==> config.mk <==
export PLATFORM = ihp-sg13g2
export DESIGN_NAME = serial_subtractor_flat
export DESIGN_NICKNAME = d
export VERILOG_FILES = /design/src/rtl/serial_subtractor_pkg.sv /design/src/rtl/serial_subtractor_if.sv /design/src/rtl/serial_subtractor_full_subtractor.sv /design/src/rtl/serial_subtractor.sv /design/src/flat_wrapper.sv
export SDC_FILE = /design/constraint.sdc
export NUM_CORES = 1
export LEC_CHECK = 0
export ABC_CLOCK_PERIOD_IN_PS = 1100
export BUFFER_PORTS_ARGS = -buffer_cell sg13g2_buf_2
export CAP_MARGIN = 20
export CORE_AREA = 24 24 87 90
export CTS_BUF_LIST = sg13g2_buf_4
export CTS_CLUSTER_DIAMETER = 80
export DETAILED_ROUTE_END_ITERATION = 7
export DIE_AREA = 0 0 111 114
export PLACE_DENSITY = 0.76
export SYNTH_ARGS = -nofsm -noshare
export SYNTH_HDL_FRONTEND = slang
export SYNTH_SLANG_ARGS = --single-unit
==> constraint.sdc <==
create_clock -name clk_i -period 1.1 [get_ports clk_i]
set_clock_uncertainty 0.1 [all_clocks]
set_input_delay 0.11 -clock clk_i [delete_from_list [all_inputs] [get_ports clk_i]]
set_output_delay 0.11 -clock clk_i [all_outputs]
set_load 0.02 [all_outputs]
==> src/rtl/serial_subtractor_pkg.sv <==
// Shared types and constants for the bit-serial subtractor.
// Build option SUB_CLAMP_EN (see serial_subtractor.sv) does not affect this package.
package sub_pkg;

   localparam int SUB_WIDTH_DEFAULT = 4;

   typedef enum logic [1:0] {
      IDLE  = 2'd0,
      SHIFT = 2'd1,
      DONE  = 2'd2
   } sub_state_e;

endpackage

==> src/rtl/serial_subtractor_if.sv <==
// Operand/result handshake bundle for serial_subtractor.
// master = upstream/downstream environment, slave = the subtractor itself.
interface serial_subtractor_if
   import sub_pkg::*;
#(
   parameter int WIDTH = SUB_WIDTH_DEFAULT
);

   logic             valid_i;
   logic             ready_o;
   logic [WIDTH-1:0] r1_i;
   logic [WIDTH-1:0] r2_i;
   logic             bi_i;
   logic             valid_o;
   logic             ready_i;
   logic [WIDTH-1:0] result_o;
   logic             borrow_o;

   modport master (
      output valid_i,
      output r1_i,
      output r2_i,
      output bi_i,
      output ready_i,
      input  ready_o,
      input  valid_o,
      input  result_o,
      input  borrow_o
   );

   modport slave (
      input  valid_i,
      input  r1_i,
      input  r2_i,
      input  bi_i,
      input  ready_i,
      output ready_o,
      output valid_o,
      output result_o,
      output borrow_o
   );

endinterface

==> src/rtl/serial_subtractor_full_subtractor.sv <==
// Single-bit full subtractor: d = a - b - bin, bout set when the bit underflows.
module full_subtractor (
   input  logic a,
   input  logic b,
   input  logic bin,
   output logic d,
   output logic bout
);

   assign d    = a ^ b ^ bin;
   assign bout = (~a & b) | (~(a ^ b) & bin);

endmodule

==> src/rtl/serial_subtractor.sv <==
// Bit-serial a - b - bi, LSB first, one full_subtractor reused for WIDTH cycles.
// Define SUB_CLAMP_EN to saturate the result to zero whenever the final borrow is set.
module serial_subtractor
   import sub_pkg::*;
#(
   parameter int WIDTH = SUB_WIDTH_DEFAULT
) (
   input logic                clk_i,
   input logic                rst_ni,
   serial_subtractor_if.slave bus
);

   localparam int CW = (WIDTH > 1) ? $clog2(WIDTH) : 1;

   localparam logic [1:0]    ST_IDLE  = IDLE;
   localparam logic [1:0]    ST_SHIFT = SHIFT;
   localparam logic [1:0]    ST_DONE  = DONE;
   localparam logic [CW-1:0] LAST_CNT = CW'(WIDTH - 1);

   logic [1:0]       state_q;
   logic [WIDTH-1:0] a_q;
   logic [WIDTH-1:0] b_q;
   logic [WIDTH-2:0] res_q;
   logic             brw_q;
   logic [CW-1:0]    cnt_q;
   logic [WIDTH-1:0] result_q;
   logic             borrow_q;

   logic             accept;
   logic             last_step;
   logic             fs_d;
   logic             fs_bout;
   logic [WIDTH-1:0] next_res;
   logic [WIDTH-1:0] final_res;

   assign accept    = (state_q == ST_IDLE) && bus.valid_i;
   assign last_step = (state_q == ST_SHIFT) && (cnt_q == LAST_CNT);

   full_subtractor u_full_subtractor (
      .a    (a_q[0]),
      .b    (b_q[0]),
      .bin  (brw_q),
      .d    (fs_d),
      .bout (fs_bout)
   );

   // res_q holds the WIDTH-1 bits collected so far; the final step supplies the MSB.
   assign next_res = {fs_d, res_q};

`ifdef SUB_CLAMP_EN
   assign final_res = fs_bout ? '0 : next_res;
`else
   assign final_res = next_res;
`endif

   always_ff @(posedge clk_i or negedge rst_ni) begin
      if (!rst_ni) begin
         state_q <= ST_IDLE;
      end else begin
         case (state_q)
            ST_IDLE:  if (bus.valid_i) state_q <= ST_SHIFT;
            ST_SHIFT: if (cnt_q == LAST_CNT) state_q <= ST_DONE;
            ST_DONE:  if (bus.ready_i) state_q <= ST_IDLE;
            default:  state_q <= ST_IDLE;
         endcase
      end
   end

   always_ff @(posedge clk_i or negedge rst_ni) begin
      if (!rst_ni) begin
         a_q   <= '0;
         b_q   <= '0;
         res_q <= '0;
         brw_q <= 1'b0;
         cnt_q <= '0;
      end else if (accept) begin
         a_q   <= bus.r1_i;
         b_q   <= bus.r2_i;
         res_q <= '0;
         brw_q <= bus.bi_i;
         cnt_q <= '0;
      end else if (state_q == ST_SHIFT) begin
         a_q   <= a_q >> 1;
         b_q   <= b_q >> 1;
         res_q <= next_res[WIDTH-1:1];
         brw_q <= fs_bout;
         cnt_q <= cnt_q + 1'b1;
      end
   end

   // Published result only changes on the last shift, so it is held through DONE and beyond.
   always_ff @(posedge clk_i or negedge rst_ni) begin
      if (!rst_ni) begin
         result_q <= '0;
         borrow_q <= 1'b0;
      end else if (last_step) begin
         result_q <= final_res;
         borrow_q <= fs_bout;
      end
   end

   assign bus.ready_o  = (state_q == ST_IDLE);
   assign bus.valid_o  = (state_q == ST_DONE);
   assign bus.result_o = result_q;
   assign bus.borrow_o = borrow_q;

endmodule

==> src/flat_wrapper.sv <==
// flat-port wrapper written by rule: the top's interface ports become plain ports
module serial_subtractor_flat import sub_pkg::*;
#(
   parameter int WIDTH = SUB_WIDTH_DEFAULT
)
  (clk_i, rst_ni, bus_valid_i, bus_r1_i, bus_r2_i, bus_bi_i, bus_ready_i, bus_ready_o, bus_valid_o, bus_result_o, bus_borrow_o);
  serial_subtractor_if #(.WIDTH(WIDTH)) bus_i ();
  input logic clk_i;
  input logic rst_ni;
  input wire logic [$bits(bus_i.valid_i)-1:0] bus_valid_i;
  input wire logic [$bits(bus_i.r1_i)-1:0] bus_r1_i;
  input wire logic [$bits(bus_i.r2_i)-1:0] bus_r2_i;
  input wire logic [$bits(bus_i.bi_i)-1:0] bus_bi_i;
  input wire logic [$bits(bus_i.ready_i)-1:0] bus_ready_i;
  output wire logic [$bits(bus_i.ready_o)-1:0] bus_ready_o;
  output wire logic [$bits(bus_i.valid_o)-1:0] bus_valid_o;
  output wire logic [$bits(bus_i.result_o)-1:0] bus_result_o;
  output wire logic [$bits(bus_i.borrow_o)-1:0] bus_borrow_o;
  assign bus_i.valid_i = bus_valid_i;
  assign bus_i.r1_i = bus_r1_i;
  assign bus_i.r2_i = bus_r2_i;
  assign bus_i.bi_i = bus_bi_i;
  assign bus_i.ready_i = bus_ready_i;
  assign bus_ready_o = bus_i.ready_o;
  assign bus_valid_o = bus_i.valid_o;
  assign bus_result_o = bus_i.result_o;
  assign bus_borrow_o = bus_i.borrow_o;
  serial_subtractor #(.WIDTH(WIDTH)) u_core (.clk_i(clk_i), .rst_ni(rst_ni), .bus(bus_i));
endmodule
==> metrics.md, run 1 <==
| Metric | Value |
|---|---|
| Worst vdd rail ir drop | 13600 uV |
| Final setup violation count | 0 |
| Power share of the clock group | 12.3% |
| Routability cong. | 0.498 |
| GRT overflow | 0 |
| Critical Path AT | 0.81 ns |
| DR WL/cell | 25.8 um |
| Sequential area share after synthesis | 56.7% |
| #FFs+latches synth | 21 |
| Total wire length | 3250 um |
| Synth warn | 1 |
| Most frequent cells in the layout | buf_2 (24), dfrbpq_1 (21), o21ai_1 (15) |
| Minimum clock period | 1.02 ns |
| Synthesized area | 1810 um2 |
| DP Cell Count | 117 |
| Max Cap Violations | 0 |
| Slew Limit Fails | 0 |
| CP Class | reg -> out |
| Vias in the first global route | 818 |
| Die Area | 12700 um2 |
| ANT cells | 0 |
| P&R area growth vs syn | 14.8% |
| Clock Latency Late Sink | 0.19 ns |
| Highest Clock Rate | 980 MHz |
| Yosys cell types | 21 |
| Largest net degree at the start of global routing | 9 |
| DR pass1 iterations | 4 |
| DRC errors left | 0 |
| Lkg Pwr | 120 nW |
| Post-CTS setup buffer count | 0 |
| Placement Rows | 16 |
| Share of cells above drive strength 1 | 24.6% |
| Internal Power | 2.09 mW |
| Tapcells | 0 |
| CTS tree | built |
| Via density | 6.29 |
| Num CTS Buffers | 5 |
| Pwr dens | 1370 nW/um2 |
| Critical path fanouts, max | 8 |
| Switching part of the total | 26.8% |
| Drt initial violations | 70 |
| Routed Antenna Nets | 0 |
| Most common cell after layout, fill and taps aside | buf_2 |
| Area of the core | 3800 um2 |
| Tcrit/Tclk final | 92.7% |
| RSZ-0062 raised after global routing | false |
| Pre-CTS setup slack | 0.126 ns |
| Die width | 111 um |
| H-tree depth | 2 |
| Critical path startpoint category | flop |
| Clock Sinks | 21 |
| PortBufs | 19 |
| Hold Vio Cnt, Final | 0 |
| Initial Util | 47.7% |
| First-pass GRT wire length | 5210 um |
| Via count | 792 |
| Initial antenna violation count | 0 |
| Psw | 764 uW |
| Final Non-Filler Cells | 126 |
| CTS Buffer Depth | 2 |
| Setup TNS | 0 ns |
| Max-fanout violation count | 0 |
| Mapped Nets | 107 |
| GRT Total Usage | 3.96% |
| Mean Syn Cell Area | 19.3 um2 |
| IO Pins | 20 |
| DP HPWL | 2610 um |
| Fin nets | 138 |
| Flop pwr share | 57.5% |
| Tightest Pin Transition | 0.245 ns |
| Die Ht | 114 um |
| Reg clk slew, reported paths | 0.05 ns |
| Status | completed |
| Crit path capture type | output port |
| Synth Instances | 94 |
| Setup ws final | 0.0798 ns |
| Required @ worst endpoint | 0.89 ns |
| Clock root buffer | buf_4 |
| Combinational Power Share | 30.2% |
| Max-slew headroom | 90.2% |
| Worst min-delay path category | in -> reg |
-- per-layer routing --
metal   global-route usage [%]  up-vias  wire [um]
Metal5                       0        -          0
Metal1                       -      409          -
Metal3                    5.66       19       1280
Metal4                       0        0         49
Metal2                    10.9      364       1920
-- what timing repair did --
item	CTS	global route
pin swaps	0	0
hold buffers	1	0
resized for setup	2	3
hold endpoints to repair	1	0
endpoints found under the setup margin	1	1
-- final timing paths --
kind | depth (start not counted) | start | to | slack (ns)
max in group asynchronous | 2 | rst_ni | u_core.bus.result_o[2]$_DFFE_PN0P_ | 0.63
min in group asynchronous | 1 | rst_ni | u_core.b_q[2]$_DFFE_PN0P_ | 0.06
worst min register to register | 2 | u_core.a_q[1]$_DFFE_PN0P_ | u_core.a_q[1]$_DFFE_PN0P_ | 0.20
worst max-delay path | 4 | u_core.state_q[1]$_DFFE_PN0P_ | bus_ready_o | 0.08
worst max register to register | 3 | u_core.state_q[0]$_DFFE_PN0P_ | u_core.bus.borrow_o$_DFFE_PN0P_ | 0.14
worst min-delay path | 3 | bus_r2_i[1] | u_core.b_q[1]$_DFFE_PN0P_ | 0.02
-- sequential cells by signal, indices dropped and copies added (netlist names) --
name and flops:
u_core.cnt_q 2, u_core.brw_q 1, u_core.b_q 4, u_core.bus.result_o 4, u_core.state_q 2, u_core.res_q 3, u_core.bus.borrow_o 1, u_core.a_q 4
-- metrics by stage --
step                      hold WS, ns  area [um2]  utilization [%]  total power [mW]
final                          0.0209        2080             54.8              2.85
after global routing           0.0197        2080             54.8              3.03
after CTS                      0.0106        2070             54.5              2.85
after detailed placement        0.186        1970             51.7              2.49
after global placement          0.188        1970             51.7              2.46
after floorplan                 0.107        1810                -              2.29
-- critical path, stage by stage, from the launching register on --
cell      delay (ns)
dfrbpq_1        0.22
buf_4           0.13
buf_2           0.12
nor2_1          0.05
buf_2           0.10
-- synth_stat cells (all sizes together) --
master | count | area share [%]
and3 | 1 | 0.70
or2 | 2 | 1.0
o21ai | 15 | 7.5
buf | 4 | 4.6
a21o | 5 | 3.5
dfrbpq | 21 | 57
inv | 6 | 1.8
a21oi | 4 | 2.0
nor2 | 5 | 2.0
nand2b | 1 | 0.50
a221oi | 1 | 0.80
nand3 | 1 | 0.50
and2 | 3 | 1.5
xnor2 | 2 | 1.6
nand2 | 3 | 1.2
a22oi | 9 | 5.4
nor2b | 5 | 2.7
mux2 | 6 | 6.0
-- logic make-up after synthesis --
kind of cell | after synthesis | synth area share, %
AO/OA/AOI/OAI | 34 | 19.2
XOR/XNOR | 2 | 1.60
buffers and inverters | 10 | 6.40
flip-flops | 21 | 56.7
multiplexers | 6 | 6.00
AND/OR/NAND/NOR | 21 | 10.1
-- layout make-up --
| cell class | instances | area, um2 |
|---|---|---|
| Clock buffer | 5 | 72.6 |
| Clock inverter | 3 | 16.3 |
| Fill cell | 205 | 1720 |
| Inverter | 6 | 32.7 |
| Multi-Input combinational cell | 63 | 670 |
| Sequential cell | 21 | 1030 |
| Timing Repair Buffer | 28 | 263 |
-- power groups by stage --
stage | Clock, mW | Combinational [mW] | Sequential, mW
finish | 0.351 | 0.861 | 1.64
floorplan | 0 | 0.623 | 1.67
global route | 0.402 | 0.949 | 1.67
detailed placement | 0 | 0.839 | 1.65
CTS | 0.361 | 0.852 | 1.64
global placement | 0 | 0.816 | 1.64
(Power assumes the default switching activity.)
==> run 2: changes to the inputs <==
Settings changed: PLACE_DENSITY 0.76 to default, PLACE_DENSITY_LB_ADDON from default to 0.08.
==> metrics.md, run 2 (synthesized netlist as in run 1, its figures left out) <==
| Metric | Value |
|---|---|
| Routability cong. | 0.506 |
| Initial antenna violation count | 0 |
| DR WL/cell | 24.5 um |
| Fin area | 2070 um2 |
| Status | completed |
| Lkg Pwr | 118 nW |
| Initial Util | 47.7% |
| Setup ws final | 0.0644 ns |
| Tapcells | 0 |
| Worst hold endpoint | u_core.b_q[3]$_DFFE_PN0P_ |
| CTS tree | built |
| Via density | 5.98 |
| Total wire length | 3120 um |
| Routed Antenna Nets | 0 |
| DRC errors left | 0 |
| CP delay by family, top | buffers and inverters |
| Worst R2R Setup Slack | 0.11 ns |
| Hold Vio Cnt, Final | 0 |
| Die width | 111 um |
| Pre-CTS setup slack | 0.127 ns |
| Tcrit/Tclk final | 94.1% |
| Routed length on Metal2 | 1510 um |
| Num CTS Buffers | 5 |
| ANT cells | 0 |
| Minimum clock period | 1.04 ns |
| CTS Buffer Depth | 2 |
| Vias in the first global route | 823 |
| Pwr dens | 1360 nW/um2 |
| Reg2reg start | u_core.state_q[0]$_DFFE_PN0P_ |
| Worst Hold Launch | bus_r2_i[3] |
| Layout filler cell count | 219 |
| Cts hold-fix bufs | 0 |
| Hold path depth | 3 |
| Most common cell after layout, fill and taps aside | dfrbpq_1 |
| PortBufs | 19 |
| Max-fanout violation count | 0 |
| Required @ worst endpoint | 0.89 ns |
| Wire length on Metal3 | 1540 um |
| DP HPWL | 2500 um |
| Slowest stage delay, CP | 0.21 ns |
| Critical path fanouts, max | 7 |
| Tightest Pin Transition | 0.276 ns |
| Critical path startpoint category | flop |
| Clock Latency Late Sink | 0.19 ns |
| H-tree depth | 2 |
| Max-slew headroom | 89.0% |
| Slew Limit Fails | 0 |
| Worst min-delay path category | in -> reg |
| Reg clk slew, reported paths | 0.04 ns |
| Setup TNS | 0 ns |
| Max Cap Violations | 0 |
| Crit Reg-Reg Endpoint | u_core.bus.result_o[0]$_DFFE_PN0P_ |
| R2R depth | 3 |
| Most frequent cells in the layout | dfrbpq_1 (21), buf_2 (20), o21ai_1 (15) |
| Post-CTS setup buffer count | 0 |
| Clock root buffer | buf_4 |
| Die Ht | 114 um |
| Largest net degree at the start of global routing | 9 |
| Highest Clock Rate | 966 MHz |
| CP Class | reg -> out |
| Most common cell on crit path | buf_1 |
| CP bufs+invs | 3 |
| Clock Sinks | 21 |
| Hold Slack | 0.00827 ns |
| RSZ-0062 raised after global routing | false |
| Critical Path AT | 0.83 ns |
| Crit path cell chain | buf_1 -> buf_1 -> nor2_1 -> buf_2 |
| Post-CTS resize count | 0 |
| GRT Total Usage | 3.81% |
| Worst vdd rail ir drop | 12200 uV |
| P&R area growth vs syn | 13.9% |
| Cell Area, Placed | 1980 um2 |
| IO Pins | 20 |
| Fin nets | 139 |
| DR pass1 iterations | 4 |
| Placement Rows | 16 |
| Final setup violation count | 0 |
| Share of cells above drive strength 1 | 20.5% |
| Die Area | 12700 um2 |
| Crit path capture type | output port |
| First-pass GRT wire length | 5030 um |
| Via count | 760 |
| WL Metal4 | 70 um |
| GRT overflow | 0 |
| Drt initial violations | 43 |
| Critical-path top delay cell | dfrbpq_1 |
| Area of the core | 3800 um2 |
-- run 2: changes by cell type in the layout (fill, tap and decap cells not counted) --
cell and delta:
buf_4 -1, dlygate4sd3_1 -1, buf_2 -4, buf_1 +7
-- run 2: worst max path at each step --
stage                                  start                                  to  slack, ns  depth (start not counted)
2_1_floorplan  u_core.state_q[1]$_DFFE_PN0P_     u_core.bus.borrow_o$_DFFE_PN0P_       0.12                          5
3_3_place_gp   u_core.state_q[1]$_DFFE_PN0P_           u_core.b_q[2]$_DFFE_PN0P_       0.16                          4
3_5_place_dp   u_core.state_q[0]$_DFFE_PN0P_  u_core.bus.result_o[2]$_DFFE_PN0P_       0.13                          3
4_1_cts        u_core.state_q[1]$_DFFE_PN0P_                         bus_ready_o       0.06                          4
5_1_grt        u_core.state_q[1]$_DFFE_PN0P_                         bus_ready_o      0.004                          4
6_report       u_core.state_q[1]$_DFFE_PN0P_                         bus_ready_o       0.06                          4
-- run 2: report_power, final --
group | switching (mW) | internal, mW
clock | 0.164 | 0.175
sequential | 0.153 | 1.49
combinational | 0.425 | 0.402
total | 0.742 | 2.07
-- run 2: routing by layer --
| layer | share of wire, % | global-route usage, % | vias to the layer above |
|---|---|---|---|
| Metal1 | - | - | 419 |
| Metal2 | 48 | 9.26 | 329 |
| Metal3 | 49 | 6.37 | 12 |
| Metal4 | 2.2 | 0 | 0 |
| Metal5 | 0 | 0 | - |
-- run 2: metrics by stage --
step	total power, mW	utilization (%)	std cells
global route	3.01	54.3	127
detailed placement	2.50	52.0	119
floorplan	2.29	-	94
finish	2.81	54.3	127
CTS	2.84	54.3	127
global placement	2.48	52.0	119
-- run 2: layout make-up --
type                            count  area (um2)  area share (%)
Clock buffer                        5        72.6            3.51
Clock inverter                      3        16.3           0.790
Inverter                            6        32.7            1.58
Multi-Input combinational cell     63         670            32.4
Sequential cell                    21        1030            49.8
Timing Repair Buffer               29         247            11.9
-- run 2: tightest hold or removal path: cells and delay by family --
kind	cells	cell delay (ns)
AO/OA/AOI/OAI	1	0.06
AND/OR/NAND/NOR	1	0.04
buffers and inverters	1	0.06
==> run 3: changes to the inputs <==
Settings changed: CAP_MARGIN 20 to default, GPL_ROUTABILITY_DRIVEN from default to 0, REMOVE_ABC_BUFFERS from default to 1.
==> metrics.md, run 3 (synthesized netlist as in run 1, its figures left out) <==
| Metric | Value |
|---|---|
| Initial antenna violation count | 0 |
| Vias in the first global route | 813 |
| H-tree depth | 2 |
| Crit path cell chain | buf_1 -> buf_4 -> nor2_1 -> buf_2 |
| Hold Slack | 0.0255 ns |
| Lkg Pwr | 119 nW |
| DR WL/cell | 25.0 um |
| Max-slew headroom | 88.4% |
| DP HPWL | 2470 um |
| Placement Rows | 16 |
| Highest Clock Rate | 988 MHz |
| Fin nets | 138 |
| Fin area | 2080 um2 |
| Pwr dens | 1360 nW/um2 |
| ANT cells | 0 |
| Max Cap Violations | 0 |
| CTS Buffer Depth | 2 |
| Worst vdd rail ir drop | 6700 uV |
| GRT overflow | 0 |
| Die width | 111 um |
| Largest net degree at the start of global routing | 9 |
| Status | completed |
| Area of the core | 3800 um2 |
| Slowest stage delay, CP | 0.18 ns |
| Drt initial violations | 39 |
| Die Ht | 114 um |
| DRC errors left | 0 |
| Tightest Pin Transition | 0.290 ns |
| Total power | 2.82 mW |
| Die Area | 12700 um2 |
| Critical Path AT | 0.80 ns |
| Tcrit/Tclk final | 92.0% |
| Clock Latency Late Sink | 0.19 ns |
| Clock Sinks | 21 |
| Critical-path top delay cell | dfrbpq_1 |
| Setup TNS | 0 ns |
| PortBufs | 19 |
| Crit path capture type | output port |
| Minimum clock period | 1.01 ns |
| Reg clk slew, reported paths | 0.05 ns |
| Critical path fanouts, max | 7 |
| IO Pins | 20 |
| Total wire length | 3160 um |
| P&R area growth vs syn | 14.7% |
| Share of cells above drive strength 1 | 23.0% |
| Hold Vio Cnt, Final | 0 |
| CP Class | reg -> out |
| Final setup violation count | 0 |
| First-pass GRT wire length | 5030 um |
| Most frequent cells in the layout | buf_2 (21), dfrbpq_1 (21), o21ai_1 (15) |
| Critical path startpoint category | flop |
| Cell Area, Placed | 1970 um2 |
| Routed Antenna Nets | 0 |
| Num CTS Buffers | 5 |
| CTS tree | built |
| Via density | 6.22 |
| RSZ-0062 raised after global routing | false |
| Clock root buffer | buf_4 |
| GRT Total Usage | 3.80% |
| Slew Limit Fails | 0 |
| Post-CTS setup buffer count | 0 |
| Worst min-delay path category | in -> reg |
| Required @ worst endpoint | 0.89 ns |
| Via count | 784 |
| DR pass1 iterations | 4 |
| Max-fanout violation count | 0 |
| Final core utilization | 54.7% |
| Tapcells | 0 |
| Initial Util | 47.7% |
[run 3: where the power goes]
group          switching [mW]  internal [mW]
registers               0.152           1.49
clock network           0.170          0.176
logic                   0.419          0.414
total                   0.740           2.08
[run 3: area by class of cell]
type | count | area [um2]
Inverter | 6 | 32.7
Sequential cell | 21 | 1030
Multi-Input combinational cell | 63 | 673
Clock inverter | 3 | 16.3
Clock buffer | 5 | 72.6
Timing Repair Buffer | 28 | 258
Fill cell | 211 | 1720
[run 3: final timing paths]
kind | startpoint | end | slack [ns] | cells past startpoint
worst max-delay path | u_core.state_q[0]$_DFFE_PN0P_ | bus_ready_o | 0.09 | 4
worst min-delay path | bus_r1_i[1] | u_core.a_q[1]$_DFFE_PN0P_ | 0.03 | 3
worst max register to register | u_core.state_q[0]$_DFFE_PN0P_ | u_core.a_q[2]$_DFFE_PN0P_ | 0.14 | 4
worst min register to register | u_core.b_q[1]$_DFFE_PN0P_ | u_core.b_q[1]$_DFFE_PN0P_ | 0.20 | 2
max in group asynchronous | rst_ni | u_core.b_q[0]$_DFFE_PN0P_ | 0.53 | 2
min in group asynchronous | rst_ni | u_core.state_q[0]$_DFFE_PN0P_ | 0.05 | 1
[run 3: worst max-delay path: cells and delay by family (launching register included)]
kind | cells | cell delay (ns)
buffers and inverters | 3 | 0.39
DFF | 1 | 0.18
and+or+nand+nor | 1 | 0.04
[run 3: metal layers]
| layer | track usage (%) | routed length [um] | share of wire (%) | vias up |
|---|---|---|---|---|
| Metal1 | - | - | - | 413 |
| Metal2 | 9.29 | 1590 | 50 | 347 |
| Metal3 | 6.28 | 1480 | 47 | 24 |
| Metal4 | 0 | 87 | 2.8 | 0 |
| Metal5 | 0 | 0 | 0 | - |
[run 3: what timing repair did]
action | in CTS | in global routing
gates resized for setup | 1 | 2
hold endpoints to repair | 1 | 0
gates cloned | 0 | 0
hold buffers | 1 | 0
endpoints found under the setup margin | 1 | 1
[run 3: stage by stage]
step / std cells / worst slack (ns)
after floorplan: 90 / -0.0233
after global placement: 117 / 0.156
after detailed placement: 117 / 0.147
after CTS: 126 / 0.0258
after global routing: 126 / 0.00676
final: 126 / 0.0877
